<file path="config.mk">
export PLATFORM = ihp-sg13g2
export DESIGN_NAME = mem_stage_controller
export DESIGN_NICKNAME = d
export VERILOG_FILES = /design/src/rtl/mem_stage_controller.sv
export SDC_FILE = /design/constraint.sdc
export NUM_CORES = 1
export LEC_CHECK = 0
export ABC_CLOCK_PERIOD_IN_PS = 2720
export BUFFER_PORTS_ARGS = -buffer_cell sg13g2_buf_4
export CORE_ASPECT_RATIO = 0.8
export CORE_MARGIN = 25
export CORE_UTILIZATION = 40
export DETAILED_ROUTE_END_ITERATION = 10
export PLACE_DENSITY_LB_ADDON = 0.2
export SLEW_MARGIN = 10
export SYNTH_ARGS = -nofsm -noshare
export SYNTH_HDL_FRONTEND = slang
export SYNTH_SLANG_ARGS = --single-unit
</file>
<file path="constraint.sdc">
create_clock -name clk -period 2.72 [get_ports clk]
set_input_delay 0.136 -clock clk [delete_from_list [all_inputs] [get_ports clk]]
set_output_delay 0.136 -clock clk [all_outputs]
set_load 0.03 [all_outputs]
</file>
<file path="src/rtl/mem_stage_controller.sv">
// MEM-stage SRAM access controller: runs one fixed-latency word access
// per load/store and freezes the pipeline via ready until it completes.
module mem_stage_controller #(
    parameter int          WAIT_CYCLES = 5,
    parameter int          ADDR_W      = 16,
    parameter logic [31:0] BASE_ADDR   = 32'd1024
) (
    input  logic              clk,
    input  logic              rst,
    input  logic              mem_read_en,
    input  logic              mem_write_en,
    input  logic [31:0]       alu_res,
    input  logic [31:0]       st_val,
    output logic              ready,
    output logic [31:0]       read_data,
    output logic [ADDR_W-1:0] sram_addr,
    output logic [31:0]       sram_wdata,
    input  logic [31:0]       sram_rdata,
    output logic              sram_we_n,
    output logic              sram_oe_n
);

    typedef enum logic [1:0] {
        IDLE   = 2'd0,
        ACCESS = 2'd1,
        DONE   = 2'd2
    } state_t;

    state_t     state;
    state_t     state_nxt;
    logic [3:0] cnt;
    logic       is_read;
    logic       request;
    logic       last;

    assign request = mem_read_en | mem_write_en;
    assign last    = (cnt == 4'(WAIT_CYCLES - 1));

    always_ff @(posedge clk) begin
        if (rst) begin
            state <= IDLE;
        end else begin
            state <= state_nxt;
        end
    end

    always_comb begin
        state_nxt = state;
        unique case (state)
            IDLE:    if (request) state_nxt = ACCESS;
            ACCESS:  if (last) state_nxt = DONE;
            DONE:    state_nxt = IDLE;
            default: state_nxt = IDLE;
        endcase
    end

    always_comb begin
        ready = ((state == IDLE) && !request) || (state == DONE);
    end

    // Strobes are registered so they go low exactly while state is ACCESS;
    // a simultaneous read and write request resolves to a read.
    always_ff @(posedge clk) begin
        if (rst) begin
            cnt        <= '0;
            is_read    <= 1'b0;
            read_data  <= '0;
            sram_addr  <= '0;
            sram_wdata <= '0;
            sram_we_n  <= 1'b1;
            sram_oe_n  <= 1'b1;
        end else begin
            unique case (state)
                IDLE: begin
                    if (request) begin
                        cnt        <= '0;
                        is_read    <= mem_read_en;
                        sram_addr  <= ADDR_W'((alu_res - BASE_ADDR) >> 2);
                        sram_wdata <= st_val;
                        sram_we_n  <= mem_read_en;
                        sram_oe_n  <= ~mem_read_en;
                    end
                end
                ACCESS: begin
                    cnt <= cnt + 4'd1;
                    if (last) begin
                        if (is_read) read_data <= sram_rdata;
                        sram_we_n <= 1'b1;
                        sram_oe_n <= 1'b1;
                    end
                end
                default: begin
                end
            endcase
        end
    end

endmodule
</file>
# == Yosys cells after proc, flatten, opt, wreduce, memory -nomap -nowiden ==
# Index checks and enable logic that the tools add are counted.
# classes
add_sub_neg,2
n_eq_ne,5
mux,10
n_bitwise,2
n_reduce_logical,10
# ops
operator,n
$sub 18x11->18 const B,1
$pmux 4 s2,1
$reduce_and 2->1,3
$reduce_and 3->1,2
$add 4x1->4 const B,1
$eq 4x3->1 const B,1
$mux 2,2
$mux 4,1
$ne 2x2->1 const B,2
$pmux 1 s2,2
$pmux 2 s2,1
$mux 1,3
$eq 2x1->1 const B,1
$eq 2x2->1 const B,1
$logic_not 2->1,1
$reduce_bool 2->1,1
$logic_and 1x1->1,1
$logic_not 1->1,1
$logic_or 1x1->1,1
$not 1->1,1
$or 1x1->1,1
# totals
register_bits,89
input_bits,100
out_inout_bits,83
word_cells,37

# == Logic depth before layout (Yosys ltp) ==
# Gate-level depths: netlist of the first run.
# depth
word_depth,4
ltp_mapped,6
mapped_depth_nobuf,4

# == Worst setup path after synthesis of the first run ==
# No wires, ideal clock.
# synth_timing
kind,reg-to-reg
start,register state[0]
end,register read_data[17]
setup_ns,0.128
arrival_ns,0.837
t_required_ns,2.592
slack_ns,1.755
path_stages_with_launch,7
path_buffers,2
synth_period_minus_slack_ns,0.965
cell_sequence,dfrbpq_1 > nor2b_2 > and4_1 > buf_8 > buf_16 > nand2_2 > a21oi_2
# synth_via
elab_chain_len,2
# synth_rtl
element,line_no,text
"start, declared",29,state_t state;
"start signal, assigned",43,state <= state_nxt;
$eq 2x1->1,73,unique case (state)
$reduce_and 3->1 (no line),n/a,
"end signal, assigned",87,if (is_read) read_data <= sram_rdata;
"end, declared",15,"output logic [31:0] read_data,"
# No other way between the ends.
# A chain may end at the register's enable or synchronous reset.

# == Worst setup path after layout of the first run ==
# layout_timing
start,register state[0]
end,register read_data[31]
# Same word-level chain as after synthesis.

==> results_dict.tcl, run 1 <==
set metrics [dict create \
    status "finished, violations left" \
    violations "max-fanout violations" \
    cts_buffer_depth 2 \
    ys_seq_area_share_pct 57.6 \
    grt_max_degree 17 \
    cts_tree "built" \
    worst-setup-path-type "flip-flop to flip-flop" \
    area_growth_pct 60.6 \
    grt_pass1_vias 3937 \
    io_pins 183 \
    path_buf_inv 1 \
    skew_ps 9.50 \
    cap_violations 0 \
    netlist_area_um2 7570 \
    min_path_type "input port to flip-flop" \
    fp-row-count 32 \
    path_clk_slew_ps 30 \
    synth_top_area_share_pct 57.6 \
    ir_worst_vdd_mv 6.83 \
    grt.overflow.total 0 \
    clkLatencyLatePin_ps 300 \
    hold_viol_final 0 \
    drt_iter0_drc 92 \
    crit_path_start_kind "flip-flop" \
    power.density_nw_per_um2 290 \
    vias 3659 \
    fp.dieH_um 173 \
    rsz0062_at_grt "false" \
    syn_inst 411 \
    max_stage_delay_ps 470 \
    slew_violations 0 \
    drc 0 \
    worstMarginPinSlew_ps 513 \
    cp.required_ps 2890 \
    tap-cell-count 0 \
    slew_headroom_pct 79.5 \
    wl_um 18800 \
    end_kind "flip-flop" \
    cts_setup_buffers 0 \
    drt_first_pass_iters 4 \
    drive_gt1_share_pct 33.2 \
    avgViaCountPerCell 4.85 \
    nets 850 \
    cp_top_family "simple AND/OR/NAND/NOR gates" \
    ys_types 35 \
    ys_ff_latch 89 \
    leakagePower_nw 515 \
    globalplace.congestion 0.580 \
    fmax_mhz 613 \
    setup_ws_ps 1090 \
    root_buffer "buf_8" \
    cts_sinks 89 \
    dp_hpwl_um 14600 \
    n_fill_cell 863 \
    postSynthAreaPerCell_um2 18.4 \
    most-common-layout-cells "buf_4, nand2_1, dfrbpq_1, tiehi, dlygate4sd3_1" \
    track_usage_pct 7.02 \
    yosysWarnings 1 \
    final_common_cell "buf_4" \
    antenna_found_initial 0 \
    wire_per_inst_um 24.9 \
    start_util_pct 40.9 \
    finalSetupTns_ps 0 \
    coreArea_um2 18500 \
    drv_fanout 1 \
    cp_slowest_cell "nand4_1" \
    yosys-top-cells-area "dfrbpq_1, nand2_1, a21oi_1" \
    die_x_um 204 \
    postRouteAntennaNets 0 \
    antennaDiodeCount 0 \
    layout_worst_path_cycle_share_pct 60.0 \
    htreeDepth 4 \
    setup_violations 0 \
    numPortBuffers 166 \
    arrival_ps 1810 \
    cp_max_fo 8 \
    grt_first_pass_wirelength_um 27900 \
    finalPower_mw 3.52 \
    period_needed_ps 1630 \
    numCtsBuffers 17 \
    cp_cell_sequence "nor2b_2 -> nand4_1 -> nand2_1 -> a21oi_2 -> dlygate4sd3_1" \
    ys.flop_type "dfrbpq_1" \
    preCtsSetupSlack_ps 1090 \
    yosysTopAreaCell "dfrbpq_1" \
    dieArea_um2 35300 \
]
==> worst min-delay path, cell delays in order <==
cell     delay (ps)
buf_4            60
nand2_2          30
a21oi_2          40
==> flip-flops by register name, indices dropped and copies added (netlist names) <==
| register | flops |
|---|---|
| cnt | 4 |
| is_read | 1 |
| read_data | 32 |
| sram_addr | 16 |
| sram_oe_n | 1 |
| sram_wdata | 32 |
| sram_we_n | 1 |
| state | 2 |
==> repair_timing <==
action / CTS / global route
endpoints found under the hold margin: 34 / 23
hold buffers: 35 / 23
gates resized for setup: 0 / 0
==> Yosys cell counts (2+ instances only) <==
library cell,number
nand2_1,118
nor2b_2,2
buf_2,7
a21oi_2,30
nor2_1,11
nand3b_1,3
a21oi_1,55
nor2b_1,2
nand3_1,2
nand2_2,30
a21o_1,2
o21ai_1,11
buf_16,3
nor3_1,3
inv_1,2
xnor2_1,3
nand2b_1,3
dlygate4sd2_1,2
dfrbpq_1,89
nor3_2,2
buf_1,6
buf_8,5
nand4_1,2
buf_4,5
and2_1,3
==> worst paths after layout <==
kind	endpoint	slack (ps)	startpoint	cells after the start
max	read_data[31]$_SDFFE_PP0P_	1090	state[0]$_SDFFE_PP0P_	5
max reg2reg	read_data[31]$_SDFFE_PP0P_	1090	state[0]$_SDFFE_PP0P_	5
min	read_data[5]$_SDFFE_PP0P_	10	sram_rdata[5]	3
min reg2reg	sram_addr[10]$_SDFFE_PP0P_	300	sram_addr[10]$_SDFFE_PP0P_	2
==> report_power, final <==
group	total [mW]	internal, mW	switching [mW]
logic	0.371	0.188	0.183
registers	1.86	1.84	0.0230
clock network	1.29	0.887	0.399
==> routing by layer <==
| metal | share of wire, % | wire (µm) | GRT usage, % |
|---|---|---|---|
| Metal2 | 56 | 10500 | 17.4 |
| Metal3 | 44 | 8230 | 11.3 |
| Metal4 | 0.50 | 94 | 0 |
| Metal5 | 0 | 0 | 0 |
==> cell families after synthesis <==
family	Yosys count	synth area share, %
compound gates	99	14.1
other cells	1	0.0959
flops	89	57.6
simple gates	188	21.1
xor+xnor	4	0.767
buf+inv	30	6.26
==> through the flow <==
stage               instances  util [%]  hold WS (ps)  cell area [µm²]
global route              755      65.6          1.03            12100
detailed placement        673      56.2           287            10400
global placement          673      56.2           283            10400
finish                    755      65.6          12.6            12100
floorplan                 499         -           235             8200
CTS                       732      63.6        0.0167            11800
==> final cells by class <==
| type | count | area [µm²] | area share (%) |
|---|---|---|---|
| inverters | 2 | 10.9 | 0.0896 |
| multi-input cells | 291 | 2730 | 22.4 |
| tie cells | 89 | 646 | 5.32 |
| clock buffers | 17 | 749 | 6.17 |
| flip-flops and latches | 89 | 4360 | 35.9 |
| clock inverters | 7 | 38.1 | 0.314 |
| repair buffers | 260 | 3620 | 29.8 |
Power figures use the tool's default switching activity.
==> inputs of run 2 (changes only) <==
Settings changed: ABC_AREA set to 1, ABC_CLOCK_PERIOD_IN_PS 2720 to 1630.
Clock period 2.72 ns to 1.63 ns, I/O delays scaled along.
==> run 2 against run 1 <==
- the run still ends with max-fanout violations unresolved
- wire length up 1.1%
- power increased by 71%
- first-iteration DRC count up 130%
- via count grew 3.0%
- global-route usage increased by 0.71 points
- clock power increased by 67%
- die area fell by 5.0%
- synthesized cell count increased by 0.49%
- setup slack worse by 760 ps
- sequential share of layout area about the same
- clock skew fell by 7.6 ps
- largest power group unchanged
==> results_dict.tcl, run 2 <==
set metrics [dict create \
    avgViaCountPerCell 4.80 \
    dp_hpwl_um 14700 \
    cp_cell_sequence "dlygate4sd3_1 -> buf_4 -> inv_1 -> nand2b_1 -> nand2_1 -> nor2_1 -> buf_2 -> buf_1 -> buf_1 -> o21ai_1 -> a21oi_1" \
    dieArea_um2 33500 \
    yosys-top-cells-area "dfrbpq_1, a21oi_1, o21ai_1" \
    end_kind "flip-flop" \
    globalplace.congestion 0.563 \
    syn_inst 413 \
    worst-setup-path-type "input port to flip-flop" \
    fmax_mhz 768 \
    fp-row-count 31 \
    leakagePower_nw 445 \
    yosysMostFrequentCell "dfrbpq_1" \
    dpl.cell_count 689 \
    cp-startpoint "mem_read_en" \
    n_fill_cell 782 \
    drv_fanout 1 \
    grt_max_degree 17 \
    nets 881 \
    antennaDiodeCount 0 \
    drt_first_pass_iters 6 \
    numPortBuffers 166 \
    slew_headroom_pct 88.7 \
    hold_ws_ps 17.1 \
    antenna_found_initial 0 \
    start_util_pct 40.7 \
    drt_iter0_drc 211 \
    cp_max_fo 8 \
    tap-cell-count 0 \
    ys.flop_type "dfrbpq_1" \
    period_needed_ps 1300 \
    top_regs "read_data x32, sram_wdata x32, sram_addr x16" \
    most-common-layout-cells "buf_4, inv_1, dfrbpq_1, tiehi, a21oi_1" \
    cpMostUsedCell "buf_1" \
    wl_metal4_um 278 \
    htreeDepth 4 \
    track_usage_pct 7.74 \
    drc 0 \
    crit_path_start_kind "input port" \
    die_x_um 198 \
    vias 3770 \
    clkLatencyLatePin_ps 290 \
    wl_metal2_um 10600 \
    wire_per_inst_um 24.2 \
    fp.dieH_um 169 \
    cap_violations 0 \
    wl_um 19000 \
    ys_ff_latch 89 \
    grt_pass1_vias 4011 \
    hold_viol_final 0 \
    r2r_start "cnt[0]$_SDFFE_PP0P_" \
    synth_top_area_share_pct 61.8 \
    grt_first_pass_wirelength_um 28800 \
    ys_seq_area_share_pct 61.8 \
    postRouteAntennaNets 0 \
    cp.required_ps 1790 \
    min_from "sram_rdata[18]" \
    grt.overflow.total 0 \
    postSynthAreaPerCell_um2 17.1 \
    netlist_area_um2 7050 \
    skew_ps 1.93 \
    seq_area_um2 4360 \
    ys_types 23 \
    final_common_cell "buf_4" \
    finalSetupTns_ps 0 \
    slew_violations 0 \
    path_clk_slew_ps 30 \
    fin_cells 786 \
    area_growth_pct 72.3 \
    cts_resized 0 \
    multiInputGateArea_um2 1930 \
    root_buffer "buf_8" \
    violations "max-fanout violations" \
    cts_buffer_depth 2 \
    drive_gt1_share_pct 24.7 \
    coreArea_um2 17300 \
    ir_worst_vdd_mv 6.91 \
    numCtsBuffers 17 \
    worstMarginPinSlew_ps 284 \
    cts_sinks 89 \
    status "finished, violations left" \
    route.metal3.wl_um 8170 \
    synth_common_cells "dfrbpq_1, a21oi_1, o21ai_1" \
    io_pins 183 \
    min_path_type "input port to flip-flop" \
    cp_slowest_cell "dlygate4sd3_1" \
    arrival_ps 1460 \
    cts_setup_buffers 0 \
    max_stage_delay_ps 350 \
    layout_worst_path_cycle_share_pct 79.9 \
    yosysWarnings 1 \
    power.density_nw_per_um2 495 \
    cts_tree "built" \
    yosysTopAreaCell "dfrbpq_1" \
    setup_violations 0 \
    rsz0062_at_grt "false" \
]
==> run 2: layout make-up <==
class	count	share of cell area, %
Tie cell	89	5.31
Multi-Input combinational cell	212	15.9
Clock buffer	17	6.17
Clock inverter	7	0.313
Inverter	84	3.78
Timing Repair Buffer	288	32.7
Sequential cell	89	35.9
==> run 2: cells by family (layout without fill, tap and decap cells) <==
group           Yosys count  in the layout  share of synthesized area [%]
xor+xnor                  4              4                          0.823
flops                    89             89                           61.8
other cells               1             89                          0.103
simple gates             34             34                           4.09
compound gates          174            174                           22.4
buf+inv                 111            396                           10.8
==> run 2: repair_timing <==
item                                    CTS  global route
hold buffers                             72             1
hold endpoints to repair                 75             1
endpoints found under the setup margin    0             0
==> run 2: metrics by stage <==
stage	area, µm²	total power [mW]	utilization, %	worst slack, ps
2_1_floorplan	7690	3.44	-	720
3_3_place_gp	10200	3.75	58.7	429
3_5_place_dp	10200	3.76	58.7	336
4_1_cts	12100	6.05	70.1	319
5_1_grt	12200	6.21	70.2	200
6_report	12200	6.02	70.2	327
==> run 2: layer usage <==
layer	GRT usage (%)	vias up	part of all wire, %
Metal1	-	2062	-
Metal4	0.106	0	1.5
Metal5	0	-	0
Metal3	11.7	36	43
Metal2	20.0	1672	56
==> run 2: path summary, 6_finish.rpt <==
| kind | endpoint | slack (ps) | cells after the start |
|---|---|---|---|
| hold / removal | read_data[18]$_SDFFE_PP0P_ | 20 | 3 |
| hold reg to reg | read_data[28]$_SDFFE_PP0P_ | 290 | 2 |
| setup reg to reg | read_data[14]$_SDFFE_PP0P_ | 340 | 8 |
| setup / recovery | sram_wdata[16]$_SDFFE_PP0P_ | 330 | 11 |
==> run 2: power by group <==
part           internal [mW]  switching, mW
clock                   1.48          0.684
combinational          0.364          0.347
sequential              3.10         0.0485
==> run 2: worst max-delay path, delay by kind of cell <==
kind | cells | cell delay, ps
buffers and inverters | 6 | 980
and+or+nand+nor | 3 | 200
AOI/OAI and AO/OA | 2 | 190
==> inputs of run 3 (changes only) <==
Settings changed: ABC_AREA 1 to 0, ABC_CLOCK_PERIOD_IN_PS 1630 to 1150.
Clock period 1.63 ns to 1.15 ns, I/O delays scaled along.
==> run 3 against run 2 <==
- the flow still finishes with violations (max-fanout violations)
- setup slack got worse by 260 ps
- cell count increased by 0.38%
- wire length grew 1.5%
- cell area rose by 4.4%
- count of clock-buffer cells in the layout unchanged
- register-to-register slack got worse by 270 ps
==> results_dict.tcl, run 3 (same netlist as run 1, synthesis figures left out) <==
set metrics [dict create \
    ir_worst_vdd_mv 7.89 \
    cap_violations 0 \
    p_clk_share_pct 36.3 \
    die_x_um 204 \
    wire_per_inst_um 24.5 \
    vias 3792 \
    n_fill_cell 833 \
    wl_metal4_um 216 \
    drt_iter0_drc 121 \
    switching_share_pct 17.3 \
    track_usage_pct 7.34 \
    drc 0 \
    numPortBuffers 166 \
    cp_max_fo 8 \
    fp-row-count 32 \
    skew_ps 19.6 \
    cts_sinks 89 \
    multiInputGateArea_um2 2730 \
    wl_um 19300 \
    leakagePower_nw 491 \
    drv_fanout 1 \
    root_buffer "buf_8" \
    period_needed_ps 1080 \
    end_kind "flip-flop" \
    top_regs "read_data x32, sram_wdata x32, sram_addr x16" \
    antenna_found_initial 0 \
    io_pins 183 \
    arrival_ps 1260 \
    route.metal3.wl_um 8550 \
    clkLatencyLatePin_ps 310 \
    most-common-layout-cells "buf_4, nand2_1, dfrbpq_1, tiehi, dlygate4sd3_1" \
    slew_headroom_pct 91.1 \
    tap-cell-count 0 \
    worst-setup-path-type "flip-flop to flip-flop" \
    fmax_mhz 924 \
    hold_viol_final 0 \
    setup_violations 0 \
    path_clk_slew_ps 30 \
    drive_gt1_share_pct 33.8 \
    grt_max_degree 17 \
    wl_metal2_um 10500 \
    final_common_cell "buf_4" \
    seq_area_um2 4360 \
    cp.required_ps 1330 \
    power_switching_mw 1.46 \
    coreArea_um2 18500 \
    area_growth_pct 67.7 \
    cts_buffer_depth 2 \
    violations "max-fanout violations" \
    finalSetupTns_ps 0 \
    drt_first_pass_iters 4 \
    fp.dieH_um 173 \
    crit_path_start_kind "flip-flop" \
    antennaDiodeCount 0 \
    internal-power_mw 6.95 \
    grt.overflow.total 0 \
    htreeDepth 4 \
    finalPower_mw 8.41 \
    layout_worst_path_cycle_share_pct 94.1 \
    seq_power_share_pct 52.4 \
    rsz0062_at_grt "false" \
    globalplace.congestion 0.575 \
    grt_first_pass_wirelength_um 29300 \
    status "finished, violations left" \
    worstMarginPinSlew_ps 224 \
    cts_tree "built" \
    dieArea_um2 35300 \
    dp_hpwl_um 14700 \
    min_path_type "input port to flip-flop" \
    nets 884 \
    numCtsBuffers 17 \
    hold_ws_ps 16.8 \
    power.density_nw_per_um2 663 \
    slew_violations 0 \
    start_util_pct 40.9 \
    p_comb_share_pct 11.3 \
    avgViaCountPerCell 4.81 \
    postRouteAntennaNets 0 \
    grt_pass1_vias 4111 \
]
## run 3: cell types whose count changed in the layout (fill, tap and decap cells not counted), sizes merged, moves of 5 or more
| cell | delta |
|---|---|
| nand2 | +132 |
| inv | -82 |
| o21ai | -74 |
| dlygate4sd3 | +5 |
## run 3: final cells by class
| cell class | count | share of cell area, % |
|---|---|---|
| repair buffers | 294 | 32.8 |
| multi-input cells | 291 | 21.5 |
| flip-flops and latches | 89 | 34.4 |
| inverters | 2 | 0.0858 |
| tie cells | 89 | 5.09 |
| clock buffers | 17 | 5.90 |
| clock inverters | 7 | 0.300 |
## run 3: worst paths after layout
kind / slack, ps / start / cells past startpoint / to
setup / recovery: 70 / state[0]$_SDFFE_PP0P_ / 6 / read_data[18]$_SDFFE_PP0P_
hold / removal: 20 / alu_res[14] / 3 / sram_addr[12]$_SDFFE_PP0P_
hold reg to reg: 300 / sram_addr[6]$_SDFFE_PP0P_ / 2 / sram_addr[6]$_SDFFE_PP0P_
setup reg to reg: 70 / state[0]$_SDFFE_PP0P_ / 6 / read_data[18]$_SDFFE_PP0P_
## run 3: routing by layer
metal	up-vias	part of all wire [%]	GRT usage (%)
Metal2	1673	55	18.1
Metal3	32	44	11.7
Metal4	0	1.1	0.209
Metal5	-	0	0
Metal1	2087	-	-
## run 3: stage by stage
step           setup WS, ps  cell area, µm²  utilization (%)  cells
6_report               67.6           12700             68.5    789
5_1_grt               0.624           12700             68.5    789
4_1_cts                21.6           12700             68.4    787
3_5_place_dp           38.1           10600             57.3    685
3_3_place_gp           68.8           10600             57.3    685
2_1_floorplan           185            8200                -    499
## run 3: worst max-delay path, cell delays in order (launching register included)
cell,delay (ps)
dfrbpq_1,230
nor2b_2,170
and4_1,210
buf_8,100
buf_4,130
nand2_2,70
a21oi_2,60
## run 3: repair_timing
action	4_1_cts	5_1_grt
setup buffers	0	2
gates resized for setup	0	3
endpoints found under the hold margin	78	0
endpoints found under the setup margin	0	29
hold buffers	78	0
## run 3: power by group through the flow
stage | clock, mW | sequential [mW] | combinational [mW]
after floorplan | 0 | 4.55 | 0.262
after global routing | 3.25 | 4.41 | 1.03
after CTS | 3.12 | 4.40 | 0.945
after detailed placement | 0 | 4.44 | 0.771
final | 3.05 | 4.40 | 0.953
after global placement | 0 | 4.43 | 0.762
